## config.mk

```make
export PLATFORM = ihp-sg13g2
export DESIGN_NAME = mem_arbiter_flat
export DESIGN_NICKNAME = d
export VERILOG_FILES = /design/src/rtl/mem_arbiter_if.sv /design/src/rtl/mem_arbiter.sv /design/src/flat_wrapper.sv
export SDC_FILE = /design/constraint.sdc
export NUM_CORES = 1
export LEC_CHECK = 0
export BUFFER_PORTS_ARGS = -buffer_cell sg13g2_buf_1
export CAP_MARGIN = 15
export CORE_MARGIN = 24
export CORE_UTILIZATION = 45
export CTS_BUF_LIST = sg13g2_buf_8
export DETAILED_ROUTE_END_ITERATION = 7
export MAX_ROUTING_LAYER = Metal4
export PLACE_DENSITY = 0.87
export SLEW_MARGIN = 15
export SYNTH_ARGS = -nofsm -noshare
export SYNTH_HDL_FRONTEND = slang
export SYNTH_SLANG_ARGS = --single-unit
```

## constraint.sdc

```tcl
create_clock -name clk -period 1.6 [get_ports clk]
set_clock_uncertainty 0.15 [all_clocks]
set_input_delay 0.08 -clock clk [delete_from_list [all_inputs] [get_ports clk]]
set_output_delay 0.08 -clock clk [all_outputs]
set_load 0.01 [all_outputs]
```

## src/rtl/mem_arbiter_if.sv

```systemverilog
// Bus bundle for the memory arbiter: instruction-fetch request/response,
// load-store request/response and the shared single-port RAM interface.
// The slave modport is the arbiter's view; the master modport is the view
// of the requesters and the RAM combined.
interface mem_arbiter_if;
  logic        if_req_valid;
  logic        if_req_ready;
  logic [63:0] if_req_addr;
  logic        if_resp_valid;
  logic        if_resp_ready;
  logic [63:0] if_resp_data;

  logic        ls_req_valid;
  logic        ls_req_ready;
  logic [63:0] ls_req_addr;
  logic        ls_req_wen;
  logic [63:0] ls_req_wdata;
  logic [63:0] ls_req_wmask;
  logic        ls_resp_valid;
  logic        ls_resp_ready;
  logic [63:0] ls_resp_rdata;

  logic        mem_en;
  logic [63:0] mem_addr;
  logic        mem_wen;
  logic [63:0] mem_wdata;
  logic [63:0] mem_wmask;
  logic [63:0] mem_rdata;

  modport slave (
    input  if_req_valid, if_req_addr, if_resp_ready,
    input  ls_req_valid, ls_req_addr, ls_req_wen, ls_req_wdata, ls_req_wmask, ls_resp_ready,
    input  mem_rdata,
    output if_req_ready, if_resp_valid, if_resp_data,
    output ls_req_ready, ls_resp_valid, ls_resp_rdata,
    output mem_en, mem_addr, mem_wen, mem_wdata, mem_wmask
  );

  modport master (
    output if_req_valid, if_req_addr, if_resp_ready,
    output ls_req_valid, ls_req_addr, ls_req_wen, ls_req_wdata, ls_req_wmask, ls_resp_ready,
    output mem_rdata,
    input  if_req_ready, if_resp_valid, if_resp_data,
    input  ls_req_ready, ls_resp_valid, ls_resp_rdata,
    input  mem_en, mem_addr, mem_wen, mem_wdata, mem_wmask
  );
endinterface

```

## src/rtl/mem_arbiter.sv

```systemverilog
// Two-requester arbiter (instruction fetch and load-store) in front of a
// single-port RAM with one cycle of read latency. One transaction at a time:
// IDLE (arbitrate) -> ISSUE (drive RAM) -> WAIT (RAM read) -> RESP (hold
// response until the granted requester takes it). The load-store side wins
// contention except after two back-to-back wins over a waiting fetch.
module mem_arbiter (
  input logic          clk,
  input logic          rst_n,
  mem_arbiter_if.slave bus
);

  localparam logic [63:0] BASE_ADDR = 64'h0000_0000_8000_0000;
  localparam logic [63:0] WORD_MASK = 64'hFFFF_FFFF_FFFF_FFF8;

  typedef enum logic [1:0] {IDLE, ISSUE, WAIT, RESP} state_e;

  state_e      r_state;
  state_e      w_nextState;
  logic [1:0]  r_streak;
  logic        r_grantLs;
  logic [63:0] r_addr;
  logic        r_wen;
  logic [63:0] r_wdata;
  logic [63:0] r_wmask;
  logic [63:0] r_rdata;

  logic        w_grantLs;
  logic        w_grantIf;
  logic        w_accept;
  logic        w_respDone;

  // Arbitration winner and handshake completion, derived from current state and inputs
  always_comb begin
    w_grantLs  = bus.ls_req_valid && (!bus.if_req_valid || (r_streak != 2'd2));
    w_grantIf  = bus.if_req_valid && !w_grantLs;
    w_accept   = (r_state == IDLE) && (w_grantLs || w_grantIf);
    w_respDone = r_grantLs ? bus.ls_resp_ready : bus.if_resp_ready;
  end

  // State register; reset drops any in-flight transaction
  always_ff @(posedge clk or negedge rst_n) begin
    if (!rst_n) r_state <= IDLE;
    else        r_state <= w_nextState;
  end

  // Next-state logic: fixed three-cycle path to RESP, then wait for the taker
  always_comb begin
    w_nextState = r_state;
    case (r_state)
      IDLE:    if (w_accept) w_nextState = ISSUE;
      ISSUE:   w_nextState = WAIT;
      WAIT:    w_nextState = RESP;
      RESP:    if (w_respDone) w_nextState = IDLE;
      default: w_nextState = IDLE;
    endcase
  end

  // Capture the winner's payload on the accept edge so requesters may change it afterwards
  always_ff @(posedge clk or negedge rst_n) begin
    if (!rst_n) begin
      r_grantLs <= 1'b0;
      r_addr    <= '0;
      r_wen     <= 1'b0;
      r_wdata   <= '0;
      r_wmask   <= '0;
    end else if (w_accept) begin
      r_grantLs <= w_grantLs;
      r_addr    <= w_grantLs ? bus.ls_req_addr : bus.if_req_addr;
      r_wen     <= w_grantLs && bus.ls_req_wen;
      r_wdata   <= w_grantLs ? bus.ls_req_wdata : '0;
      r_wmask   <= w_grantLs ? bus.ls_req_wmask : '0;
    end
  end

  // Streak counts LSU wins over a waiting fetch; a fetch grant clears it
  always_ff @(posedge clk or negedge rst_n) begin
    if (!rst_n) begin
      r_streak <= 2'd0;
    end else if (w_accept) begin
      if (w_grantIf)                                        r_streak <= 2'd0;
      else if (bus.if_req_valid && (r_streak != 2'd2))      r_streak <= r_streak + 2'd1;
    end
  end

  // RAM read data is valid during WAIT; stores return zero instead
  always_ff @(posedge clk or negedge rst_n) begin
    if (!rst_n)                r_rdata <= '0;
    else if (r_state == WAIT)  r_rdata <= (r_grantLs && r_wen) ? '0 : bus.mem_rdata;
  end

  // Outputs decoded from state; readies are also held low while reset is asserted
  always_comb begin
    bus.if_req_ready  = 1'b0;
    bus.ls_req_ready  = 1'b0;
    bus.if_resp_valid = 1'b0;
    bus.if_resp_data  = '0;
    bus.ls_resp_valid = 1'b0;
    bus.ls_resp_rdata = '0;
    bus.mem_en        = 1'b0;
    bus.mem_wen       = 1'b0;
    bus.mem_addr      = '0;
    bus.mem_wdata     = '0;
    bus.mem_wmask     = '0;
    case (r_state)
      IDLE: begin
        bus.if_req_ready = rst_n && w_grantIf;
        bus.ls_req_ready = rst_n && w_grantLs;
      end
      ISSUE: begin
        bus.mem_en    = 1'b1;
        bus.mem_wen   = r_grantLs && r_wen;
        bus.mem_addr  = (r_addr - BASE_ADDR) & WORD_MASK;
        bus.mem_wdata = r_wdata;
        bus.mem_wmask = r_wmask;
      end
      RESP: begin
        if (r_grantLs) begin
          bus.ls_resp_valid = 1'b1;
          bus.ls_resp_rdata = r_rdata;
        end else begin
          bus.if_resp_valid = 1'b1;
          bus.if_resp_data  = {32'b0, (r_addr[2] ? r_rdata[63:32] : r_rdata[31:0])};
        end
      end
      default: ;
    endcase
  end

endmodule
```

## src/flat_wrapper.sv

```systemverilog
// flat-port wrapper written by rule: the top's interface ports become plain ports
module mem_arbiter_flat 
  (clk, rst_n, bus_if_req_valid, bus_if_req_addr, bus_if_resp_ready, bus_ls_req_valid, bus_ls_req_addr, bus_ls_req_wen, bus_ls_req_wdata, bus_ls_req_wmask, bus_ls_resp_ready, bus_mem_rdata, bus_if_req_ready, bus_if_resp_valid, bus_if_resp_data, bus_ls_req_ready, bus_ls_resp_valid, bus_ls_resp_rdata, bus_mem_en, bus_mem_addr, bus_mem_wen, bus_mem_wdata, bus_mem_wmask);
  mem_arbiter_if bus_i ();
  input logic clk;
  input logic rst_n;
  input wire logic [$bits(bus_i.if_req_valid)-1:0] bus_if_req_valid;
  input wire logic [$bits(bus_i.if_req_addr)-1:0] bus_if_req_addr;
  input wire logic [$bits(bus_i.if_resp_ready)-1:0] bus_if_resp_ready;
  input wire logic [$bits(bus_i.ls_req_valid)-1:0] bus_ls_req_valid;
  input wire logic [$bits(bus_i.ls_req_addr)-1:0] bus_ls_req_addr;
  input wire logic [$bits(bus_i.ls_req_wen)-1:0] bus_ls_req_wen;
  input wire logic [$bits(bus_i.ls_req_wdata)-1:0] bus_ls_req_wdata;
  input wire logic [$bits(bus_i.ls_req_wmask)-1:0] bus_ls_req_wmask;
  input wire logic [$bits(bus_i.ls_resp_ready)-1:0] bus_ls_resp_ready;
  input wire logic [$bits(bus_i.mem_rdata)-1:0] bus_mem_rdata;
  output wire logic [$bits(bus_i.if_req_ready)-1:0] bus_if_req_ready;
  output wire logic [$bits(bus_i.if_resp_valid)-1:0] bus_if_resp_valid;
  output wire logic [$bits(bus_i.if_resp_data)-1:0] bus_if_resp_data;
  output wire logic [$bits(bus_i.ls_req_ready)-1:0] bus_ls_req_ready;
  output wire logic [$bits(bus_i.ls_resp_valid)-1:0] bus_ls_resp_valid;
  output wire logic [$bits(bus_i.ls_resp_rdata)-1:0] bus_ls_resp_rdata;
  output wire logic [$bits(bus_i.mem_en)-1:0] bus_mem_en;
  output wire logic [$bits(bus_i.mem_addr)-1:0] bus_mem_addr;
  output wire logic [$bits(bus_i.mem_wen)-1:0] bus_mem_wen;
  output wire logic [$bits(bus_i.mem_wdata)-1:0] bus_mem_wdata;
  output wire logic [$bits(bus_i.mem_wmask)-1:0] bus_mem_wmask;
  assign bus_i.if_req_valid = bus_if_req_valid;
  assign bus_i.if_req_addr = bus_if_req_addr;
  assign bus_i.if_resp_ready = bus_if_resp_ready;
  assign bus_i.ls_req_valid = bus_ls_req_valid;
  assign bus_i.ls_req_addr = bus_ls_req_addr;
  assign bus_i.ls_req_wen = bus_ls_req_wen;
  assign bus_i.ls_req_wdata = bus_ls_req_wdata;
  assign bus_i.ls_req_wmask = bus_ls_req_wmask;
  assign bus_i.ls_resp_ready = bus_ls_resp_ready;
  assign bus_i.mem_rdata = bus_mem_rdata;
  assign bus_if_req_ready = bus_i.if_req_ready;
  assign bus_if_resp_valid = bus_i.if_resp_valid;
  assign bus_if_resp_data = bus_i.if_resp_data;
  assign bus_ls_req_ready = bus_i.ls_req_ready;
  assign bus_ls_resp_valid = bus_i.ls_resp_valid;
  assign bus_ls_resp_rdata = bus_i.ls_resp_rdata;
  assign bus_mem_en = bus_i.mem_en;
  assign bus_mem_addr = bus_i.mem_addr;
  assign bus_mem_wen = bus_i.mem_wen;
  assign bus_mem_wdata = bus_i.mem_wdata;
  assign bus_mem_wmask = bus_i.mem_wmask;
  mem_arbiter u_core (.clk(clk), .rst_n(rst_n), .bus(bus_i));
endmodule
```

==> summary.md, run 1 <==
| Metric | Value |
|---|---|
| Worst slew margin | 88.7% |
| Area of the multi-input gates | 0.00941 sq mm |
| Path category of the worst min-delay check | input pin to register |
| Number of hold violations in the final report | 0 |
| Number of antenna violations at the first check in global routing | 0 |
| Final worst slack | -0.270 ns |
| Number of flip-flops and latches in the synthesized netlist | 260 |
| Failing checks | setup timing |
| Number of DRC violations after detailed-routing iteration 0 | 1934 |
| Number of clock buffers inserted by TritonCTS | 42 |
| Average footprint of a synthesized cell | 14.7 sq um |
| Synthesized instance count | 1659 |
| Number of global-route vias before repair | 17200 |
| Final-layout worst hold slack | 0.0355 ns |
| Netlist area before placement | 0.0244 sq mm |
| Depth of the critical timing path with buffers and inverters included | 8 |
| Slack of the worst reg-to-reg path | 0.05 ns |
| Yosys warns | 1 |
| Worst-path cell with the longest stage delay | sg13g2_dfrbpq_2 |
| DRT Wirelength | 103 mm |
| Routability congestion estimate from global placement | 0.792 |
| Number of max-fanout violations in the final report | 0 |
| Final Critical Period | 1.87 ns |
| Share of the cycle needed by the critical path after routing | 117% |
| Kind of start point of the critical path | register |
| Worst vdd ir | 0.00776 V |
| Filler instances | 2026 |
| Most frequent cells in the layout | sg13g2_buf_1, sg13g2_dlygate4sd3_1, sg13g2_dfrbpq_1 |
| Number of cells in the design after placement | 2423 |
| Proportion of synthesized chip area in sequential cells | 52.3% |
| Maximum buffer depth of the clock tree | 3 |
| Clock-pin slew reported for the worst setup and hold paths after clock tree synthesis | 0.03 ns |
| Number of buffer and inverter instances along the worst setup path | 3 |
| Crit path capture | bus_mem_addr[62] |
| Worst Max-Slew Pin Slew | 0.283 ns |
| Worst path required time | 1.37 ns |
| Tap cell count | 0 |
| Share of cells above drive strength 1 | 7.86% |
| # H-tree levels | 3 |
| Count of unresolved DRC violations after routing | 0 |
| Via-per-instance ratio | 6.46 |
| Slew Limit Fails | 0 |
| Clock latency on the worst-skew pair | 0.28 ns |
| TritonCTS Sinks | 260 |
| Largest net degree at the start of global routing | 9 |
| Top cells by area, synth | sg13g2_dfrbpq_1, sg13g2_o21ai_1, sg13g2_and2_1 |
| Remaining global-route overflow | 0 |
| Type of the worst setup path | register to output pin |
| Cell count of the worst reg-to-reg path | 8 |
| Kind of end point of the critical path | output pin |
| Leakage component of the power | 1350 nW |
| Largest fanout of any net on the critical path | 4 |
| Largest stage delay on the critical path | 0.19 ns |
| Cell family with the largest share of critical-path delay | simple AND/OR/NAND/NOR gates |
| # Max-Cap Violations | 0 |
| Crit-path cells | nor4_2, buf_1, and4_2, nand4_1, buf_2, or3_1, mux2_1, buf_2 |
| Setup repair after global routing missed its margin | true |
| Standard cell core area | 0.0527 sq mm |
| GRT Total Usage | 22.4% |
| Areal power density over the cells | 712 mW/mm^2 |
| Drt pass-1 iters | 5 |
| Number of distinct library cells after synthesis | 30 |
| Initial Utilization | 46.2% |
| Most frequent cell on the critical path | sg13g2_buf_2 |
| Beginning of the critical path | u_core.r_addr[33] |
| DRT antenna net count | 0 |
| DP Wirelength | 64.1 mm |
| Buffers on Ports | 613 |
| Die Area | 0.0788 sq mm |
| Area leader, netlist | sg13g2_dfrbpq_1 |
| Die Height | 281 microns |
| Count of inserted antenna diode cells | 0 |
| Number of placement rows | 60 |
| Via count | 18200 |
| Top-area cell type share of the netlist area | 52.3% |
| Number of top-level pins | 653 |
| Worst path arrival time | 1.64 ns |
| Nets | 3134 |
| Result of the run | finished, violations left |
| TritonCTS clock tree | done |
| Width of the die | 281 microns |
| Beginning of the worst hold path | bus_ls_req_addr[56] |
| R2R Path End | u_core.r_addr[25] |
| Most common cell after layout, fill and taps aside | sg13g2_buf_1 |
| Area growth from synthesis to final layout | 52.4% |
| Number of non-filler instances in the completed layout | 2813 |
| Footprint of the flip-flops and latches | 0.0127 sq mm |
| Root buffer cell | sg13g2_buf_8 |
| Launch point of the worst reg-to-reg path | u_core.r_streak[0] |
| Total negative slack | -3.63 ns |
| Detailed-route wire length per cell | 36.5 microns |
| Upper clock frequency limit | 535 MHz |
| Global-route wire length before repair | 143 mm |
| Setup-violating endpoint count in the final report | 24 |
## worst min path at each step
stage	to	slack (ns)	cells after the start
floorplan	u_core.r_addr[10]	0.03	0
global placement	u_core.r_wdata[40]	0.09	3
detailed placement	u_core.r_wdata[21]	0.09	3
CTS	u_core.r_addr[58]	0.008	4
global route	u_core.r_addr[58]	0.02	4
finish	u_core.r_addr[56]	0.04	4
## registers in the layout, summed over array words and instances (netlist names)
register          cells
u_core.r_wdata       64
u_core.r_wmask       64
u_core.r_streak       2
u_core.r_grantLs      1
u_core.r_rdata       64
u_core.r_state        2
u_core.r_addr        62
u_core.r_wen          1
## worst reg2reg max path, delay by kind of cell (launching register included)
| kind | cells | stage delay (ns) |
|---|---|---|
| AO/OA/AOI/OAI | 2 | 0.24 |
| buffers and inverters | 3 | 0.38 |
| flip-flops | 1 | 0.20 |
| AND/OR/NAND/NOR | 3 | 0.40 |
## cells in the mapped netlist, drive strengths merged
master,number
dfrbpq,260
inv,202
o21ai,202
nor2,184
buf,172
and2,157
nand3,131
a21oi,102
nand2,72
a22oi,65
nor2b,37
nor4,13
xnor2,12
nor3,9
mux2,7
nand2b,6
or2,5
or3,5
xor2,5
or4,3
a21o,2
and4,2
nand3b,2
nand4,2
and3,1
tielo,1
## repair_timing
action	4_1_cts	5_1_grt
endpoints found under the hold margin	257	0
pin swaps	22	20
hold buffers	317	0
setup endpoints to repair	94	274
setup buffers	12	11
resized for setup	43	85
## per-layer routing
metal,wire (microns),global-route usage (%)
Metal4,13700,3.42
Metal3,41200,22.4
Metal2,47900,41.4
Metal5,0,-
## metrics by stage
stage	cell area [sq um]	utilization, %	total power [mW]	worst slack, ns
after global routing	37100	70.4	27.5	-0.385
after detailed placement	30200	57.3	20.6	0.00926
final	37100	70.4	26.4	-0.270
after global placement	30200	57.3	20.2	0.0535
after CTS	36800	69.9	25.1	-0.182
after floorplan	24600	-	17.4	0.190
## logic make-up (layout without fill, tap and decap cells)
group / after synthesis / after routing / synth area share (%)
XOR/XNOR: 17 / 17 / 1.01
other: 1 / 35 / 0.0298
flip-flops: 260 / 260 / 52.3
AO/OA/AOI/OAI: 371 / 371 / 14.3
multiplexers: 7 / 7 / 0.521
buffers and inverters: 374 / 1494 / 9.77
AND/OR/NAND/NOR: 629 / 629 / 22.1
## area by class of cell
type,instances,area share [%]
clock buffers,49,3.11
clock inverters,1,0.0293
inverters,202,2.96
multi-input cells,1024,25.3
flip-flops and latches,260,34.3
tie cells,35,0.684
repair buffers,1242,33.5
## power by group
part / internal, mW / switching, mW
clock: 2.26 / 1.75
combinational: 3.49 / 5.44
sequential: 12.3 / 1.12
(Power assumes the default switching activity.)
==> inputs of run 2 (changes only) <==
Settings changed: MAX_ROUTING_LAYER Metal4 to not set.
==> run 2 against run 1 <==
The flow still finishes with violations (setup timing). Critical endpoint unchanged. Critical path depth unchanged. Routed wire length is 0.27% lower. Worst setup slack lost 0.013 ns. Global-route usage fell by 6.3 points. Largest cell class unchanged. Largest power group unchanged. Combinational power about the same. Core utilization did not move. Power about the same. Final cell count unchanged. Via count about the same.
==> summary.md, run 2 (synthesis gave the netlist of run 1 again) <==
| Metric | Value |
|---|---|
| Global-route wire length before repair | 142 mm |
| Remaining global-route overflow | 0 |
| Kind of start point of the critical path | register |
| Number of hold violations in the final report | 0 |
| Share of cells above drive strength 1 | 7.86% |
| Type of the worst setup path | register to output pin |
| Upper clock frequency limit | 531 MHz |
| Via count | 18200 |
| Area growth from synthesis to final layout | 52.4% |
| # H-tree levels | 3 |
| Most common cell after layout, fill and taps aside | sg13g2_buf_1 |
| Path category of the worst min-delay check | input pin to register |
| Top Registers | u_core.r_rdata: 64 flops, u_core.r_wdata: 64 flops, u_core.r_wmask: 64 flops |
| Final worst slack | -0.283 ns |
| # Max-Cap Violations | 0 |
| Filler instances | 2028 |
| Result of the run | finished, violations left |
| Detailed-route wire length per cell | 36.4 microns |
| Worst slew margin | 88.8% |
| Initial Utilization | 46.2% |
| Post-DP Area | 0.0302 sq mm |
| DRT antenna net count | 0 |
| Worst vdd ir | 0.00774 V |
| Setup-violating endpoint count in the final report | 26 |
| Slew Limit Fails | 0 |
| Cell depth of the worst min-delay path | 4 |
| Width of the die | 281 microns |
| Worst path arrival time | 1.65 ns |
| Setup repair after global routing missed its margin | true |
| Areal power density over the cells | 711 mW/mm^2 |
| Tap cell count | 0 |
| DP Wirelength | 64.1 mm |
| Routability congestion estimate from global placement | 0.629 |
| Drt pass-1 iters | 5 |
| Number of antenna violations at the first check in global routing | 0 |
| Number of placement rows | 60 |
| Number of global-route vias before repair | 17100 |
| Clock-pin slew reported for the worst setup and hold paths after clock tree synthesis | 0.03 ns |
| Buffers on Ports | 613 |
| Pre-CTS setup slack | 0.00926 ns |
| Slack of the worst reg-to-reg path | 0.05 ns |
| Count of inserted antenna diode cells | 0 |
| Worst path required time | 1.37 ns |
| Worst Max-Slew Pin Slew | 0.281 ns |
| Kind of end point of the critical path | output pin |
| Leakage component of the power | 1350 nW |
| Most frequent cells in the layout | sg13g2_buf_1, sg13g2_dlygate4sd3_1, sg13g2_dfrbpq_1 |
| Share of the cycle needed by the critical path after routing | 118% |
| Die Height | 281 microns |
| Post-Layout Inst Area | 0.0371 sq mm |
| Largest fanout of any net on the critical path | 4 |
| Number of DRC violations after detailed-routing iteration 0 | 1830 |
| Number of max-fanout violations in the final report | 0 |
| Count of unresolved DRC violations after routing | 0 |
| Clock latency on the worst-skew pair | 0.28 ns |
| Root buffer cell | sg13g2_buf_8 |
| DRT Wirelength | 102 mm |
| GRT Total Usage | 16.1% |
| TritonCTS clock tree | done |
| TritonCTS Sinks | 260 |
| Die Area | 0.0788 sq mm |
| Via-per-instance ratio | 6.46 |
| Final Critical Period | 1.88 ns |
| Final-layout worst hold slack | 0.0318 ns |
| Cell count of the worst reg-to-reg path | 8 |
| Number of top-level pins | 653 |
| Largest net degree at the start of global routing | 9 |
| Failing checks | setup timing |
| Standard cell core area | 0.0527 sq mm |
| Nets | 3134 |
| Maximum buffer depth of the clock tree | 3 |
| Number of clock buffers inserted by TritonCTS | 42 |
## run 2: cell counts in the layout (fill, tap and decap cells not counted)
No cell type changed its count.
## run 2: what timing repair did
action                     CTS  global route
setup buffers               12            11
resized for setup           43            85
pin swaps                   22            20
cloned                       0             0
hold buffers               317             0
setup endpoints to repair   94           271
hold endpoints to repair   257             0
## run 2: stage by stage
step	instances	utilization, %	TNS (ns)	total power, mW
floorplan	1693	-	0	17.4
global placement	2423	57.3	0	20.2
detailed placement	2423	57.3	0	20.6
CTS	2802	69.9	-2.97	25.1
global route	2813	70.4	-8.66	27.4
finish	2813	70.4	-3.88	26.4
## run 2: final timing paths
path,from,end
setup / recovery,u_core.r_addr[33],bus_mem_addr[62]
hold / removal,bus_ls_req_addr[58],u_core.r_addr[58]
setup reg to reg,u_core.r_streak[0],u_core.r_addr[25]
hold reg to reg,u_core.r_addr[18],u_core.r_addr[18]
max in group asynchronous,rst_n,u_core.r_rdata[61]
min in group asynchronous,rst_n,u_core.r_wdata[46]
## run 2: per-layer routing
layer	vias to the layer above	GRT usage, %	wire length [microns]
Metal2	8586	40.2	46700
Metal4	65	4.44	14800
Metal5	-	0.282	714
Metal3	1688	21.9	40300
Metal1	7831	-	-
## run 2: power by group
group          internal, mW  switching, mW
Clock                  2.26           1.75
Sequential             12.3           1.12
Combinational          3.49           5.42
Total                  18.1           8.29
## run 2: final cells by class
| class | instances | area (sq um) | share of cell area [%] |
|---|---|---|---|
| tie | 35 | 254 | 0.684 |
| sequential | 260 | 12700 | 34.3 |
| inverter | 202 | 1100 | 2.96 |
| multi-input combinational | 1024 | 9410 | 25.3 |
| clock buffer | 49 | 1160 | 3.11 |
| clock inverter | 1 | 10.9 | 0.0293 |
| timing repair buffer | 1242 | 12400 | 33.5 |
## run 2: worst max-delay path: stages (launching register included)
cell and delay [ns]:
sg13g2_dfrbpq_2 0.19, sg13g2_nor4_2 0.16, sg13g2_buf_1 0.11, sg13g2_and4_2 0.20, sg13g2_nand4_1 0.13, sg13g2_buf_2 0.14
sg13g2_or3_1 0.19, sg13g2_mux2_1 0.15, sg13g2_buf_2 0.10
==> inputs of run 3 (changes only) <==
Settings changed: CELL_PAD_IN_SITES_DETAIL_PLACEMENT set to 0, CELL_PAD_IN_SITES_GLOBAL_PLACEMENT set to 2, CORE_UTILIZATION 45 to 30, PLACE_DENSITY 0.87 to 0.95.
==> run 3 against run 2 <==
Global-route usage fell by 6.0 points. The run still ends with setup timing unresolved. Clock power about the same. Die area up 41%. Sequential power hardly changed. Combinational power decreased by 2%. Via count down 14%. Register-to-register slack improved by 0.03 ns. Largest power group unchanged. Flip-flop and latch count unchanged. First-iteration DRC count down 50%. Count of clock-buffer cells in the layout is the same. Sequential share of layout area fell by 0.47 points. Critical path depth is 1 lower.
==> summary.md, run 3 (synthesis gave the netlist of run 1 again) <==
| Metric | Value |
|---|---|
| Result of the run | finished, violations left |
| Failing checks | setup timing |
| DRT antenna net count | 0 |
| Final-layout worst hold slack | 0.133 ns |
| Path category of the worst min-delay check | register to register |
| Worst path arrival time | 1.55 ns |
| Global-route wire length before repair | 128 mm |
| TritonCTS Sinks | 260 |
| Type of the worst setup path | register to output pin |
| Pre-CTS setup slack | -0.000827 ns |
| Largest stage delay on the critical path | 0.22 ns |
| Clock-pin slew reported for the worst setup and hold paths after clock tree synthesis | 0.03 ns |
| Final Critical Period | 1.78 ns |
| Number of DRC violations after detailed-routing iteration 0 | 910 |
| Detailed-route wire length per cell | 31.4 microns |
| Via count | 15700 |
| Post-DP Area | 0.0304 sq mm |
| Share of cells above drive strength 1 | 9.12% |
| # H-tree levels | 3 |
| Via-per-instance ratio | 5.55 |
| Number of global-route vias before repair | 16200 |
| Most frequent cells in the layout | sg13g2_buf_1, sg13g2_dlygate4sd3_1, sg13g2_dfrbpq_1 |
| # Max-Cap Violations | 0 |
| Clk network pwr share | 15.4% |
| Number of cells in the design after placement | 2428 |
| Number of hold violations in the final report | 0 |
| Filler instances | 4659 |
| Number of max-fanout violations in the final report | 0 |
| Crit-path cells | nor4_2, and4_1, nand4_1, buf_4, or3_1, mux2_1, buf_2 |
| Number of antenna violations at the first check in global routing | 0 |
| Final worst slack | -0.178 ns |
| Kind of end point of the critical path | output pin |
| Buffers on Ports | 613 |
| Routability congestion estimate from global placement | 0.632 |
| Slew Limit Fails | 0 |
| Areal power density over the cells | 690 mW/mm^2 |
| Number of top-level pins | 653 |
| Initial Utilization | 30.6% |
| Area growth from synthesis to final layout | 54.6% |
| Upper clock frequency limit | 562 MHz |
| GRT Total Usage | 10.1% |
| Count of unresolved DRC violations after routing | 0 |
| Share of the cycle needed by the critical path after routing | 111% |
| Proportion of total power due to net switching | 29.2% |
| Post-route Metal2 wirelength | 44.7 mm |
| Post-Layout Inst Area | 0.0377 sq mm |
| Nets | 3149 |
| Worst slew margin | 88.8% |
| Setup repair after global routing missed its margin | true |
| Width of the die | 333 microns |
| Worst vdd ir | 0.00911 V |
| Combinational share of power | 33.5% |
| Cell count of the worst reg-to-reg path | 8 |
| Cell depth of the worst min-delay path | 2 |
| Worst path required time | 1.37 ns |
| Net switching power | 7.58 mW |
| Largest net degree at the start of global routing | 9 |
| TritonCTS clock tree | done |
| Drt pass-1 iters | 4 |
| DP Wirelength | 69.2 mm |
| DRT Wirelength | 88.9 mm |
| Maximum buffer depth of the clock tree | 3 |
| Number of non-filler instances in the completed layout | 2830 |
| Standard cell core area | 0.0796 sq mm |
| Total power after layout | 26.0 mW |
| Clock latency on the worst-skew pair | 0.31 ns |
| Setup-violating endpoint count in the final report | 26 |
| Total length of routed Metal3 wires | 40.0 mm |
| Root buffer cell | sg13g2_buf_8 |
| Number of placement rows | 74 |
| Sequential Power Share | 51.1% |
| Worst Max-Slew Pin Slew | 0.281 ns |
| Tap cell count | 0 |
| Most common cell after layout, fill and taps aside | sg13g2_buf_1 |
| Remaining global-route overflow | 0 |
| Die Area | 0.111 sq mm |
| Worst-path cell with the longest stage delay | sg13g2_and4_1 |
| Count of inserted antenna diode cells | 0 |
| Leakage component of the power | 2900 nW |
| Number of clock buffers inserted by TritonCTS | 42 |
| P_int | 18.4 mW |
| Largest fanout of any net on the critical path | 4 |
| DR WL Metal4 | 4.25 mm |
| Top Registers | u_core.r_rdata: 64 flops, u_core.r_wdata: 64 flops, u_core.r_wmask: 64 flops |
| Die Height | 333 microns |
| Kind of start point of the critical path | register |
==> run 3: power by group through the flow <==
stage,Sequential [mW],Clock [mW],Combinational (mW)
final,13.3,4.00,8.71
after global routing,13.5,4.30,9.63
after CTS,13.3,4.05,8.40
after detailed placement,13.3,0,7.60
after global placement,13.3,0,7.42
after floorplan,13.0,0,4.48
==> run 3: timing repair <==
action | in CTS | in global routing
gates resized for setup | 71 | 89
hold endpoints to repair | 259 | 0
hold buffers | 323 | 0
endpoints found under the setup margin | 196 | 211
setup buffers | 16 | 13
pin swaps | 23 | 22
==> run 3: worst paths after layout <==
check	startpoint	end	slack, ns
max	u_core.r_addr[39]	bus_mem_addr[62]	-0.18
min reg2reg	u_core.r_addr[15]	u_core.r_addr[15]	0.13
max reg2reg	u_core.r_streak[0]	u_core.r_addr[15]	0.08
max in group asynchronous	rst_n	u_core.r_addr[9]	0.75
min in group asynchronous	rst_n	u_core.r_wdata[50]	0.15
min	u_core.r_addr[15]	u_core.r_addr[15]	0.13
==> run 3: routing by layer <==
layer	part of all wire [%]	up-vias	global-route usage [%]
Metal1	-	7844	-
Metal2	50	7351	24.3
Metal3	45	514	16.3
Metal4	4.8	2	0.739
Metal5	0.0011	-	0
==> run 3: final cells by class <==
class / instances / area (sq um) / share of cell area (%)
Sequential cell: 260 / 12800 / 33.9
Inverter: 202 / 1110 / 2.94
Tie cell: 35 / 254 / 0.674
Clock inverter: 3 / 18.1 / 0.0482
Timing Repair Buffer: 1257 / 12900 / 34.3
Multi-Input combinational cell: 1024 / 9440 / 25.1
Clock buffer: 49 / 1160 / 3.07
==> run 3: per-stage QoR <==
| stage | utilization, % | setup TNS, ns |
|---|---|---|
| 2_1_floorplan | - | 0 |
| 3_3_place_gp | 38.1 | 0 |
| 3_5_place_dp | 38.1 | -0.000827 |
| 4_1_cts | 46.8 | -3.21 |
| 5_1_grt | 47.3 | -6.92 |
| 6_report | 47.3 | -2.98 |
==> run 3: critical path, delay by kind of cell (launching register included) <==
family,cells,cell delay (ns)
buffers and inverters,2,0.21
DFF,1,0.19
muxes,1,0.15
and+or+nand+nor,4,0.68
